## src/rtl/dino_pkg.sv

```systemverilog
// rtl/dino_pkg.sv - shared BCD and game-state definitions for the dino score keeper
package dino_pkg;

  localparam int BCD_W = 4;
  localparam logic [BCD_W-1:0] BCD_MAX = 4'd9;

  typedef logic [BCD_W-1:0] bcd_t;

  typedef enum logic [1:0] {
    ST_IDLE = 2'd0,
    ST_RUN  = 2'd1,
    ST_DEAD = 2'd2
  } game_state_t;

endpackage

```

## src/rtl/dino_score_bcd_digit.sv

```systemverilog
// rtl/dino_score_bcd_digit.sv - one decade cell of the ripple BCD score counter
module bcd_digit
  import dino_pkg::*;
(
  input  logic clk,
  input  logic rst,
  input  logic inc_in,
  input  logic clr,
  output bcd_t digit,
  output logic carry_out
);

  assign carry_out = inc_in && (digit == BCD_MAX);

  always_ff @(posedge clk or posedge rst) begin
    if (rst) begin
      digit <= '0;
    end else if (clr) begin
      digit <= '0;
    end else if (inc_in) begin
      digit <= (digit == BCD_MAX) ? '0 : digit + bcd_t'(1);
    end
  end

endmodule

```

## src/rtl/dino_score_bcd.sv

```systemverilog
// rtl/dino_score_bcd.sv - BCD score keeper with game FSM, high score and speed level
module dino_score_bcd
  import dino_pkg::*;
#(
  parameter int NUM_DIGITS  = 4,
  parameter int LEVEL_DIGIT = 2,
  parameter int MAX_LEVEL   = 7
) (
  input  logic                            clock_out,
  input  logic                            Rst,
  input  logic                            start,
  input  logic                            tick,
  input  logic                            stop,
  output logic [BCD_W*NUM_DIGITS-1:0]     score,
  output logic [BCD_W*NUM_DIGITS-1:0]     hiscore,
  output logic                            new_record,
  output logic [$clog2(MAX_LEVEL+1)-1:0]  level,
  output logic                            saturated,
  output logic [1:0]                      game_state
);

  localparam int LEVEL_W = $clog2(MAX_LEVEL + 1);

  game_state_t           state;
  logic                  clr;
  logic                  inc;
  logic [NUM_DIGITS:0]   carry;
  logic                  will_saturate;
  logic                  nines_above;

  assign game_state = state;
  assign clr = start && (state == ST_IDLE || state == ST_DEAD);
  // Increment is gated by the registered saturation flag so the score never wraps.
  assign inc = (state == ST_RUN) && tick && !stop && !saturated;
  assign carry[0] = inc;

  for (genvar i = 0; i < NUM_DIGITS; i++) begin : g_digit
    bcd_t d;
    bcd_digit u_digit (
      .clk       (clock_out),
      .rst       (Rst),
      .inc_in    (carry[i]),
      .clr       (clr),
      .digit     (d),
      .carry_out (carry[i+1])
    );
    assign score[BCD_W*i +: BCD_W] = d;
  end

  // This increment lands on all-9s when digit 0 is 8 and every higher digit is 9.
  always_comb begin
    nines_above = 1'b1;
    for (int k = 1; k < NUM_DIGITS; k++) begin
      if (score[BCD_W*k +: BCD_W] != BCD_MAX) nines_above = 1'b0;
    end
    will_saturate = inc && nines_above && (score[BCD_W-1:0] == BCD_MAX - bcd_t'(1));
  end

  always_ff @(posedge clock_out or posedge Rst) begin
    if (Rst) begin
      state      <= ST_IDLE;
      hiscore    <= '0;
      new_record <= 1'b0;
      level      <= '0;
      saturated  <= 1'b0;
    end else begin
      new_record <= 1'b0;
      case (state)
        ST_IDLE, ST_DEAD: begin
          if (start) begin
            state     <= ST_RUN;
            level     <= '0;
            saturated <= 1'b0;
          end
        end
        ST_RUN: begin
          if (stop) begin
            state <= ST_DEAD;
            if (score > hiscore) begin
              hiscore    <= score;
              new_record <= 1'b1;
            end
          end else begin
            if (carry[LEVEL_DIGIT] && level != LEVEL_W'(MAX_LEVEL)) begin
              level <= level + LEVEL_W'(1);
            end
            if (will_saturate || carry[NUM_DIGITS]) saturated <= 1'b1;
          end
        end
        default: state <= ST_IDLE;
      endcase
    end
  end

endmodule

```

## config.mk

```make
export PLATFORM = asap7
export DESIGN_NAME = dino_score_bcd
export DESIGN_NICKNAME = d
export VERILOG_FILES = /design/src/rtl/dino_pkg.sv /design/src/rtl/dino_score_bcd_digit.sv /design/src/rtl/dino_score_bcd.sv
export SDC_FILE = /design/constraint.sdc
export NUM_CORES = 1
export LEC_CHECK = 0
export BUFFER_PORTS_ARGS = -buffer_cell BUFx2_ASAP7_75t_R
export CAP_MARGIN = 0
export CORE_UTILIZATION = 55
export CORNER = TC
export DETAILED_ROUTE_END_ITERATION = 6
export PLACE_DENSITY = 0.79
export SKIP_LAST_GASP = 1
export SLEW_MARGIN = 20
export SYNTH_ARGS = -nofsm -noshare
export SYNTH_HDL_FRONTEND = slang
export SYNTH_HIERARCHICAL = 1
export SYNTH_MINIMUM_KEEP_SIZE = 0
export SYNTH_SLANG_ARGS = --single-unit
```

## constraint.sdc

```tcl
# times in ps, capacitances in fF
create_clock -name clock_out -period 635 [get_ports clock_out]
set_clock_uncertainty 20 [all_clocks]
set_input_delay 95.25 -clock clock_out [delete_from_list [all_inputs] [get_ports clock_out]]
set_output_delay 95.25 -clock clock_out [all_outputs]
set_load 0.5 [all_outputs]
```

==> qor_table.md, run 1 <==
| Stage | Parameter | Value |
|---|---|---|
| status | Run status | finished, final reports clean |
| place | Cell Count Post-Placement | 405 |
| timing | Setup-violating endpoint count in the final report | 0 |
| cells and area | ANT cells | 0 |
| logic synthesis | Async S/R FF share, synth | 100% |
| logic synthesis | Synth unique cells | 34 |
| logic synthesis | Primary FF master, synth | DFFASRHQNx1_ASAP7_75t_R |
| power and ir drop | Proportion of power drawn by flip-flops and latches | 38.2% |
| place | GPL Wtd Cong | 0.555 |
| critical path | Type of destination of the critical path | flip-flop |
| cells and area | Final core utilization | 67.7% |
| critical path | Data required time of the worst path | 658 ps |
| grt | Global-route total usage across every layer | 8.79% |
| place | Placed wire-length estimate | 545 um |
| timing | Fin. max-slew vios | 0 |
| critical path | Critical path launch point type | flip-flop |
| logic synthesis | Cell area after synthesis | 36.8 um^2 |
| place | Pre-CTS setup slack | 87.7 ps |
| cells and area | Final cell count without fillers | 413 |
| clocking | Number of buffers created by CTS | 5 |
| logic synthesis | Sequential-to-total area share from yosys stat | 40.2% |
| timing | Smallest setup slack after layout | 116 ps |
| power and ir drop | Logic gate share of total power | 43.4% |
| critical path | Master of the slowest instance on the critical path | DFFASRHQNx1_ASAP7_75t_R |
| route | Vias after detailed routing | 2714 |
| flow run | Max capacitance violation total | 0 |
| route | Remaining antenna violation count after routing | 0 |
| route | Routed WL | 709 um |
| critical path | Critical Path Fanout Max | 5 |
| power and ir drop | Total design power | 0.000243 W |
| timing | Count of endpoints failing hold in the final timing report | 0 |
| route | 1st-iter DRT viols | 73 |
| logic synthesis | Post-synth top area cell | DFFASRHQNx1_ASAP7_75t_R |
| logic synthesis | Number of synthesis warnings | 36 |
| grt | Via count of the first global-routing pass | 2423 |
| power and ir drop | Cell-internal power | 0.000158 W |
| route | DR pass1 iterations | 3 |
| grt | Maximum number of pins on one net before global-route repair | 24 |
| critical path | Largest incremental delay on the critical path | 70 ps |
| timing | Min Tclk post-route | 519 ps |
| timing | Headroom to the max-slew limit | 36.6% |
| floorplanning | Number of placement rows | 29 |
| grt | Wire length of the first global-routing pass | 1150 um |
| logic synthesis | Most numerous cell types in the synthesized netlist | INVx1_ASAP7_75t_R, DFFASRHQNx1_ASAP7_75t_R, OA21x2_ASAP7_75t_R |
| logic synthesis | Post-synthesis average cell area | 0.132 um^2 |
| power and ir drop | Clk network pwr share | 18.4% |
| clocking | Buffer type at the clock tree root | BUFx2_ASAP7_75t_R |
| clocking | Latest clock arrival within the worst-skew pair | 54 ps |
| clocking | Hold Buf Count CTS | 0 |
| cells and area | Share of final-layout standard cells stronger than drive strength 1 | 38.9% |
| logic synthesis | Cell types with the largest area share after synthesis | DFFASRHQNx1_ASAP7_75t_R, OA21x2_ASAP7_75t_R, XOR2x2_ASAP7_75t_R |
| route | Remaining routing DRC violations | 0 |
| clocking | # clock sinks | 39 |
| floorplanning | Horizontal extent of the die | 10.2 um |
| logic synthesis | Instance count of the mapped netlist | 278 |
| logic synthesis | Number of register bits inferred by synthesis | 39 |
| clocking | Clock transition at the register clock pins on the worst setup and hold paths after CTS | 38 ps |
| power and ir drop | Leakage Power | 34.2 nW |
| place | Port buffer count | 43 |
| logic synthesis | Top-area cell type share of the netlist area | 40.2% |
| critical path | Sequence of cells on the critical path | INVx1 > AND3x1 > AND3x1 > AND2x4 > AND4x1 > AND2x4 > AND4x1 > AND2x4 > AND4x1 > AND2x4 > AND4x1 > OA21x2 > OA21x2 |
| power and ir drop | Switching Share | 35.0% |
| timing | Setup tns final | 0 ps |
| logic synthesis | Most common cell in the synthesized netlist | INVx1_ASAP7_75t_R |
| floorplanning | Core Region | 63.4 um^2 |
| clocking | Post CTS Setup Buffer Count | 0 |
| power and ir drop | Reported net switching power | 0.0000852 W |
| clocking | CTS H-Tree Depth | 2 |
| floorplanning | Effective utilization at floorplan | 58.0% |
| cells and area | Area Growth Syn to Fin | 16.8% |
| clocking | CTS tree | built |
| timing | Unrepaired setup endpoints after global routing | false |
| critical path | Critical Path AT | 541 ps |
| timing | Top achievable clock speed | 1.93 GHz |
| clocking | Max Buffers Root-to-Sink | 2 |
| cells and area | Net total in the final layout | 359 |
| hold path | Path type of the worst min-delay path | input port to async pin |
| timing | Final cycle utilization of the critical path | 81.7% |
| route | WL per Instance | 1.72 um |
| floorplanning | Height of the die | 10.2 um |
| floorplanning | Die area | 104 um^2 |
| clocking | Resized cells post-CTS | 0 |
| critical path | CP Class | flip-flop to flip-flop |
| power and ir drop | Power Density | 5670 nW/um^2 |
| power and ir drop | Worst IR Drop VDD | 1530 uV |
| timing | Worst-margin pin slew | 203 ps |
| floorplanning | I/O pins | 44 |
| grt | Total congestion overflow after global routing | 0 |
| route | Average via count per standard cell | 6.57 |
[power by group through the flow]
stage                     Sequential (W)   Clock, W  Combinational, W
after floorplan                0.0000922          0         0.0000822
after global placement         0.0000945          0          0.000105
after detailed placement       0.0000949          0          0.000106
after CTS                      0.0000929  0.0000452          0.000107
after global routing           0.0000944  0.0000473          0.000111
final                          0.0000929  0.0000448          0.000106
[cell usage in the layout, fill, tap and decap left out, drive strengths merged]
cell type,n
OR2,4
DFFASRHQN,39
NOR2,6
AO22,3
OR3,19
AND4,8
MAJ,6
OR4,10
TIEHI,39
AO32,1
XOR2,13
OA21,27
NOR3,1
OAI21,1
AND3,14
XNOR2,4
OA211,2
BUF,50
NAND2,10
AOI21,5
AND5,4
AND2,13
INV,60
AO21,15
AO221,1
[area by class of cell]
type / count / area [um^2]
clock inverters: 1 / 0.0729
tie cells: 39 / 1.71
multi-input cells: 167 / 17.9
clock buffers: 7 / 0.744
flip-flops and latches: 39 / 14.8
well taps: 58 / 1.69
repair buffers: 43 / 3.13
inverters: 59 / 2.93
fillers: 354 / 20.5
[final timing paths]
kind | end | slack, ps | start | cells past startpoint
min reg2reg | game_state[1] | 53 | game_state[1] | 2
max reg2reg | saturated | 116 | game_state[0] | 13
max | saturated | 116 | game_state[0] | 13
min in group clock_out | game_state[1] | 38 | start | 3
min | g_digit[3].u_digit/digit[1] | 27 | Rst | 2
max in group asynchronous | hiscore[3] | 478 | Rst | 2
[stage by stage]
stage          hold slack (ps)  area (um^2)
5_1_grt                   25.0         43.0
2_1_floorplan             51.5         38.3
3_5_place_dp              54.9         42.1
6_report                  27.5         43.0
3_3_place_gp              55.5         42.1
4_1_cts                   26.2         43.0
[cell families (layout without fill, tap and decap cells)]
family / count (synthesis) / count (layout) / share of synthesized area, %
simple gates: 89 / 89 / 23.7
other cells: 5 / 39 / 0.595
xor+xnor: 17 / 17 / 7.41
buf+inv: 67 / 110 / 10.6
compound gates: 55 / 55 / 15.4
fa+ha+maj: 6 / 6 / 2.14
flops: 39 / 39 / 40.2
[state kept, by name, summed over array words and instances, names as in the netlist]
name                   count
saturated                  1
hiscore                   16
level                      3
game_state                 2
new_record                 1
g_digit.u_digit/digit     16
[per-layer routing]
| layer | up-vias | global-route usage, % | routed length, um |
|---|---|---|---|
| M2 | 1492 | 20.8 | 264 |
| M4 | 21 | 2.54 | 82 |
| M6 | 0 | 0 | 0 |
| M3 | 176 | 17.5 | 345 |
| M5 | 0 | 2.14 | 16 |
| M1 | 1025 | - | - |
| M7 | - | 0 | 0 |
[critical path: cells and delay by family (launching register included)]
family | cells | cell delay, ps
flip-flops | 1 | 70
AND/OR/NAND/NOR | 10 | 349
buffers and inverters | 1 | 23
AO/OA/AOI/OAI | 2 | 42
(Power assumes the default switching activity.)
==> inputs of run 2 (changes only) <==
Settings changed: CORE_UTILIZATION 55 to 52, PLACE_DENSITY 0.79 to 0.78.
Clock period 635 ps to 452 ps, I/O delays scaled along.
==> run 2 against run 1 <==
  * Worst setup slack worse by 110 ps
  * Critical path type unchanged
  * Largest power group unchanged
  * Worst hold slack worse by 20 ps
  * Sequential share of layout area down 1.1 points
==> qor_table.md, run 2 (synthesized netlist as in run 1, its figures left out) <==
| Stage | Parameter | Value | Delta |
|---|---|---|---|
| hold path | WHS Path Cells | 3 |  |
| floorplanning | Number of placement rows | 30 | was 29 |
| grt | Global-route total usage across every layer | 8.98% | was 8.79% |
| critical path | Master of the slowest instance on the critical path | DFFASRHQNx1_ASAP7_75t_R | unchanged |
| cells and area | Most frequent standard cell in the layout excluding fill and tap cells | BUFx2_ASAP7_75t_R | unchanged |
| timing | Setup-violating endpoint count in the final report | 0 | unchanged |
| route | DR pass1 iterations | 4 | was 3 |
| place | GPL Wtd Cong | 0.552 | was 0.555 |
| critical path | Largest delay contributor family on the critical path | simple AND/OR/NAND/NOR gates | unchanged |
| critical path | Bufs and invs on worst path | 2 | was 1 |
| clocking | # clock sinks | 39 | unchanged |
| critical path | Sequence of cells on the critical path | INVx2 > AND3x1 > AND3x2 > AND2x4 > AND4x1 > AND2x4 > AND4x2 > AND2x4 > AND4x1 > INVx1 > OR4x1 > AO21x1 > AOI21x1 | was INVx1 > AND3x1 > AND3x1 > AND2x4 > AND4x1 > AND2x4 > AND4x1 > AND2x4 > AND4x1 > AND2x4 > AND4x1 > OA21x2 > OA21x2 |
| cells and area | Net total in the final layout | 374 | was 359 |
| cells and area | ANT cells | 0 | unchanged |
| clocking | Buffer type at the clock tree root | BUFx2_ASAP7_75t_R | unchanged |
| critical path | Critical Path AT | 463 ps | was 541 ps |
| route | Vias after detailed routing | 2790 | was 2714 |
| cells and area | Area used by multi-input combinational logic | 17.9 um^2 | about the same |
| clocking | Number of buffers created by CTS | 5 | unchanged |
| clocking | Latest clock arrival within the worst-skew pair | 56 ps | was 54 ps |
| timing | Count of endpoints failing hold in the final timing report | 0 | unchanged |
| cells and area | Share of final-layout standard cells stronger than drive strength 1 | 42.2% | was 38.9% |
| hold path | Path type of the worst min-delay path | input port to flip-flop | was input port to async pin |
| critical path | Cell depth of the worst setup path | 13 | unchanged |
| timing | Worst-margin pin slew | 206 ps | was 203 ps |
| cells and area | Largest regs | g_digit.u_digit/digit: 16 flops, hiscore: 16 flops, level: 3 flops | unchanged |
| cells and area | Final cell count without fillers | 430 | was 413 |
| timing | Top achievable clock speed | 2.23 GHz | was 1.93 GHz |
| clocking | Resized cells post-CTS | 0 | unchanged |
| timing | Min Tclk post-route | 448 ps | was 519 ps |
| timing | Final cycle utilization of the critical path | 99.1% | was 81.7% |
| power and ir drop | Power Density | 7730 nW/um^2 | was 5670 nW/um^2 |
| place | Cell Count Post-Placement | 419 | was 405 |
| power and ir drop | Total design power | 0.000343 W | was 0.000243 W |
| critical path | Largest incremental delay on the critical path | 73 ps | was 70 ps |
| timing | Headroom to the max-slew limit | 35.5% | was 36.6% |
| cells and area | Area Growth Syn to Fin | 20.5% | was 16.8% |
| grt | Wire length of the first global-routing pass | 1250 um | was 1150 um |
| critical path | Type of destination of the critical path | flip-flop | unchanged |
| cells and area | Sequential cell area | 14.8 um^2 | unchanged |
| route | Remaining antenna violation count after routing | 0 | unchanged |
| critical path | Worst r2r path cells | 13 | unchanged |
| route | Average via count per standard cell | 6.49 | was 6.57 |
| route | Wire length on M2 | 275 um | was 264 um |
| floorplanning | Horizontal extent of the die | 10.4 um | was 10.2 um |
| flow run | Max capacitance violation total | 0 | unchanged |
| floorplanning | Die area | 108 um^2 | was 104 um^2 |
| clocking | Max Buffers Root-to-Sink | 2 | unchanged |
| grt | Total congestion overflow after global routing | 0 | unchanged |
| clocking | CTS H-Tree Depth | 2 | unchanged |
| clocking | Clock transition at the register clock pins on the worst setup and hold paths after CTS | 39 ps | was 38 ps |
| grt | Via count of the first global-routing pass | 2663 | was 2423 |
| route | 1st-iter DRT viols | 65 | was 73 |
| route | Routed WL | 782 um | was 709 um |
| route | M4 wire length | 59 um | was 82 um |
| power and ir drop | Leakage Power | 37.1 nW | was 34.2 nW |
| place | Placed wire-length estimate | 589 um | was 545 um |
| critical path | CP Class | flip-flop to flip-flop | unchanged |
| route | Remaining routing DRC violations | 0 | unchanged |
| cells and area | Commonest cells after routing, fill and taps aside | BUFx2_ASAP7_75t_R, INVx1_ASAP7_75t_R, DFFASRHQNx1_ASAP7_75t_R, TIEHIx1_ASAP7_75t_R, OA21x2_ASAP7_75t_R | unchanged |
| critical path | CP dominant cell by count | AND2x4_ASAP7_75t_R |  |
| timing | Unrepaired setup endpoints after global routing | true | was false |
| floorplanning | Core Region | 67.8 um^2 | was 63.4 um^2 |
| floorplanning | Height of the die | 10.4 um | was 10.2 um |
| route | DR WL M3 | 423 um | was 345 um |
| power and ir drop | Worst IR Drop VDD | 1410 uV | was 1530 uV |
| critical path | Critical path launch point type | flip-flop | unchanged |
| cells and area | Final core utilization | 65.4% | was 67.7% |
| critical path | Data required time of the worst path | 467 ps | was 658 ps |
| cells and area | Number of filler instances in the final layout | 399 | was 354 |
| status | Run status | finished, final reports clean | unchanged |
| clocking | CTS tree | built | unchanged |
| grt | Maximum number of pins on one net before global-route repair | 24 | unchanged |
| timing | Fin. max-slew vios | 0 | unchanged |
| floorplanning | Effective utilization at floorplan | 54.3% | was 58.0% |
| floorplanning | I/O pins | 44 | unchanged |
| route | WL per Instance | 1.82 um | was 1.72 um |
| place | Port buffer count | 43 | unchanged |
| critical path | Critical Path Fanout Max | 4 | was 5 |
run 2: worst min-delay path, stage by stage:
cell and delay [ps]:
BUFx2_ASAP7_75t_R 14, OR3x1_ASAP7_75t_R 15, NAND2x1_ASAP7_75t_R 8
run 2: final timing paths:
path,from,endpoint,slack [ps]
max,game_state[0],g_digit[3].u_digit/digit[3],4
min,start,game_state[1],8
max reg2reg,game_state[0],g_digit[3].u_digit/digit[3],4
min reg2reg,game_state[1],game_state[1],54
max in group asynchronous,Rst,level[1],308
min in group asynchronous,Rst,g_digit[1].u_digit/digit[0],13
run 2: layout make-up:
| type | count | area share [%] |
|---|---|---|
| inverter | 59 | 6.64 |
| tap | 60 | 3.95 |
| timing repair buffer | 58 | 10.1 |
| clock buffer | 6 | 1.28 |
| sequential | 39 | 33.3 |
| multi-input combinational | 167 | 40.4 |
| clock inverter | 2 | 0.395 |
| tie | 39 | 3.85 |
run 2: metrics by stage:
stage | area, um^2 | setup WS [ps] | setup TNS [ps] | hold slack (ps)
CTS | 44.2 | 2.77 | 0 | 7.31
global placement | 43.3 | -7.25 | -10.4 | 54.7
finish | 44.3 | 4.15 | 0 | 7.65
detailed placement | 43.3 | -10.9 | -19.1 | 55.6
floorplan | 38.3 | -13.5 | -26.9 | 35.3
global route | 44.3 | -3.75 | -3.75 | 8.51
run 2: layer usage:
metal  vias up  track usage, %  part of all wire (%)
M4          34            2.70                   7.5
M2        1544            19.0                    35
M1        1055               -                     -
M6           0               0                     0
M3         157            19.4                    54
M7           -               0                     0
M5           0            2.46                   3.1
run 2: timing repair:
item,4_1_cts,5_1_grt
hold endpoints to repair,16,0
hold buffers,1,0
setup buffers,0,2
setup endpoints to repair,0,2
run 2: report_power, final:
| part | switching [W] | internal, W |
|---|---|---|
| clock | 0.0000368 | 0.0000229 |
| sequential | 0.0000248 | 0.000106 |
| combinational | 0.0000625 | 0.0000900 |
| total | 0.000124 | 0.000219 |
==> inputs of run 3 (changes only) <==
Settings changed: PLACE_DENSITY 0.78 to 0.84, TNS_END_PERCENT from default to 1.
==> run 3 against run 2 <==
  * Register-to-register slack better by 3 ps
  * Combinational power about the same
  * Fmax up 0.60%
  * Die area unchanged
  * Sequential power about the same
  * Utilization up 0.13 points
  * Power up 0.10%
==> qor_table.md, run 3 (synthesized netlist as in run 1, its figures left out) <==
| Stage | Parameter | Value | Delta |
|---|---|---|---|
| route | DR WL M3 | 393 um | was 423 um |
| route | DR pass1 iterations | 3 | was 4 |
| grt | Via count of the first global-routing pass | 2583 | was 2663 |
| floorplanning | Horizontal extent of the die | 10.4 um | unchanged |
| timing | Final cycle utilization of the critical path | 98.5% | was 99.1% |
| clocking | CTS tree | built | unchanged |
| timing | Min Tclk post-route | 445 ps | was 448 ps |
| critical path | Critical Path Fanout Max | 3 | was 4 |
| clocking | Buffer type at the clock tree root | BUFx2_ASAP7_75t_R | unchanged |
| route | Top layer used by detailed routing | M5 | unchanged |
| cells and area | Sequential cell area | 14.8 um^2 | unchanged |
| timing | Setup tns final | 0 ps | unchanged |
| clocking | Max Buffers Root-to-Sink | 2 | unchanged |
| cells and area | Number of filler instances in the final layout | 363 | was 399 |
| place | Placed wire-length estimate | 571 um | was 589 um |
| critical path | Register-to-register setup slack | 7 ps | was 4 ps |
| cells and area | Area used by multi-input combinational logic | 18.1 um^2 | was 17.9 um^2 |
| critical path | Critical path launch point type | flip-flop | unchanged |
| grt | Global-route total usage across every layer | 8.35% | was 8.98% |
| place | Port buffer count | 43 | unchanged |
| critical path | Critical Path AT | 460 ps | was 463 ps |
| route | Vias after detailed routing | 2829 | was 2790 |
| power and ir drop | Proportion of power drawn by flip-flops and latches | 38.1% | about the same |
| grt | Total congestion overflow after global routing | 0 | unchanged |
| route | Wire length on M2 | 254 um | was 275 um |
| timing | Headroom to the max-slew limit | 35.5% | about the same |
| grt | Maximum number of pins on one net before global-route repair | 24 | unchanged |
| clocking | Number of buffers created by CTS | 5 | unchanged |
| cells and area | Share of final-layout standard cells stronger than drive strength 1 | 42.1% | was 42.2% |
| timing | Worst-margin pin slew | 207 ps | was 206 ps |
| cells and area | Net total in the final layout | 372 | was 374 |
| power and ir drop | Clk network pwr share | 17.9% | was 17.4% |
| clocking | Latest clock arrival within the worst-skew pair | 54 ps | was 56 ps |
| power and ir drop | Switching Share | 34.8% | was 36.2% |
| cells and area | Area Growth Syn to Fin | 20.8% | was 20.5% |
| route | 1st-iter DRT viols | 30 | was 65 |
| cells and area | Final core utilization | 65.5% | was 65.4% |
| clocking | CTS H-Tree Depth | 2 | unchanged |
| critical path | CP Class | flip-flop to flip-flop | unchanged |
| floorplanning | Effective utilization at floorplan | 54.3% | unchanged |
| route | Average via count per standard cell | 6.61 | was 6.49 |
| timing | Fin. max-slew vios | 0 | unchanged |
| route | Remaining routing DRC violations | 0 | unchanged |
| route | M4 wire length | 71 um | was 59 um |
| flow run | Max capacitance violation total | 0 | unchanged |
| grt | Wire length of the first global-routing pass | 1190 um | was 1250 um |
| floorplanning | Die area | 108 um^2 | unchanged |
| route | WL per Instance | 1.75 um | was 1.82 um |
| hold path | Path type of the worst min-delay path | input port to flip-flop | unchanged |
| power and ir drop | Reported net switching power | 0.000120 W | was 0.000124 W |
| status | Run status | finished, final reports clean | unchanged |
| power and ir drop | Cell-internal power | 0.000224 W | was 0.000219 W |
| floorplanning | I/O pins | 44 | unchanged |
| floorplanning | Core Region | 67.8 um^2 | unchanged |
| timing | Setup-violating endpoint count in the final report | 0 | unchanged |
| floorplanning | Height of the die | 10.4 um | unchanged |
| power and ir drop | Power Density | 7730 nW/um^2 | about the same |
| timing | Count of endpoints failing hold in the final timing report | 0 | unchanged |
| route | Routed WL | 747 um | was 782 um |
| cells and area | Largest regs | g_digit.u_digit/digit: 16 flops, hiscore: 16 flops, level: 3 flops | unchanged |
| cells and area | ANT cells | 0 | unchanged |
| timing | Unrepaired setup endpoints after global routing | true | unchanged |
| clocking | # clock sinks | 39 | unchanged |
| power and ir drop | Logic gate share of total power | 44.0% | was 44.5% |
| critical path | Data required time of the worst path | 467 ps | about the same |
| place | GPL Wtd Cong | 0.539 | was 0.552 |
| route | Remaining antenna violation count after routing | 0 | unchanged |
| critical path | Type of destination of the critical path | flip-flop | unchanged |
| timing | Top achievable clock speed | 2.25 GHz | was 2.23 GHz |
| clocking | Clock transition at the register clock pins on the worst setup and hold paths after CTS | 35 ps | was 39 ps |
| floorplanning | Number of placement rows | 30 | unchanged |
| power and ir drop | Leakage Power | 37.1 nW | about the same |
| cells and area | Most frequent standard cell in the layout excluding fill and tap cells | BUFx2_ASAP7_75t_R | unchanged |
| cells and area | Commonest cells after routing, fill and taps aside | BUFx2_ASAP7_75t_R, INVx1_ASAP7_75t_R, DFFASRHQNx1_ASAP7_75t_R, TIEHIx1_ASAP7_75t_R, OA21x2_ASAP7_75t_R | unchanged |
| power and ir drop | Worst IR Drop VDD | 1530 uV | was 1410 uV |
-- run 3: changes by cell type in the layout (fill, tap and decap cells not counted) --
cell	delta
AND3x4_ASAP7_75t_R	+2
INVx3_ASAP7_75t_R	-1
INVx5_ASAP7_75t_R	-1
AND3x1_ASAP7_75t_R	-1
BUFx10_ASAP7_75t_R	-1
BUFx8_ASAP7_75t_R	+2
AND3x2_ASAP7_75t_R	-1
BUFx3_ASAP7_75t_R	-2
BUFx2_ASAP7_75t_R	+1
-- run 3: layer usage --
metal	vias to the layer above	GRT usage, %
M7	-	0
M6	0	0
M5	0	2.61
M4	43	2.25
M3	188	18.1
M2	1547	17.6
M1	1051	-
-- run 3: area by class of cell --
class	instances	area share (%)
Tie cell	39	3.84
Multi-Input combinational cell	167	40.8
Inverter	59	6.63
Timing Repair Buffer	56	9.71
Sequential cell	39	33.3
Clock buffer	8	1.77
Tap cell	60	3.94
-- run 3: final timing paths --
kind,startpoint,to,depth (start not counted)
setup / recovery,game_state[0],g_digit[3].u_digit/digit[3],13
min in group asynchronous,Rst,g_digit[0].u_digit/digit[3],3
hold reg to reg,game_state[1],game_state[1],2
max in group asynchronous,Rst,hiscore[13],3
setup reg to reg,game_state[0],g_digit[3].u_digit/digit[3],13
hold / removal,start,game_state[1],3
-- run 3: metrics by stage --
step / worst slack (ps) / power (W) / hold WS, ps / cell area, um^2 / instances
after global routing: -2.84 / 0.000355 / 12.9 / 44.4 / 428
final: 6.82 / 0.000343 / 14.2 / 44.4 / 428
after CTS: 1.79 / 0.000343 / 14.6 / 44.1 / 427
after floorplan: -13.5 / 0.000245 / 35.3 / 38.3 / 312
after global placement: -7.93 / 0.000282 / 53.4 / 43.3 / 418
after detailed placement: -10.2 / 0.000284 / 57.0 / 43.3 / 418
-- run 3: power by group through the flow --
stage | Clock (W) | Sequential [W] | Combinational, W
final | 0.0000615 | 0.000131 | 0.000151
after floorplan | 0 | 0.000130 | 0.000116
after detailed placement | 0 | 0.000134 | 0.000150
after global routing | 0.0000636 | 0.000133 | 0.000159
after CTS | 0.0000611 | 0.000131 | 0.000151
after global placement | 0 | 0.000133 | 0.000150
-- run 3: critical path, stage by stage, from the launching register on --
cell,delay (ps)
DFFASRHQNx1_ASAP7_75t_R,74
INVx2_ASAP7_75t_R,15
AND3x4_ASAP7_75t_R,30
AND3x4_ASAP7_75t_R,28
AND2x4_ASAP7_75t_R,19
AND4x1_ASAP7_75t_R,34
AND2x4_ASAP7_75t_R,22
AND4x2_ASAP7_75t_R,35
AND2x4_ASAP7_75t_R,21
AND4x1_ASAP7_75t_R,38
INVx1_ASAP7_75t_R,15
OR4x1_ASAP7_75t_R,38
AO21x1_ASAP7_75t_R,24
AOI21x1_ASAP7_75t_R,12
-- run 3: repair_timing --
action | 4_1_cts | 5_1_grt
setup endpoints to repair | 0 | 4
gates resized for setup | 0 | 3
hold buffers | 1 | 0
endpoints found under the hold margin | 6 | 0
setup buffers | 0 | 1
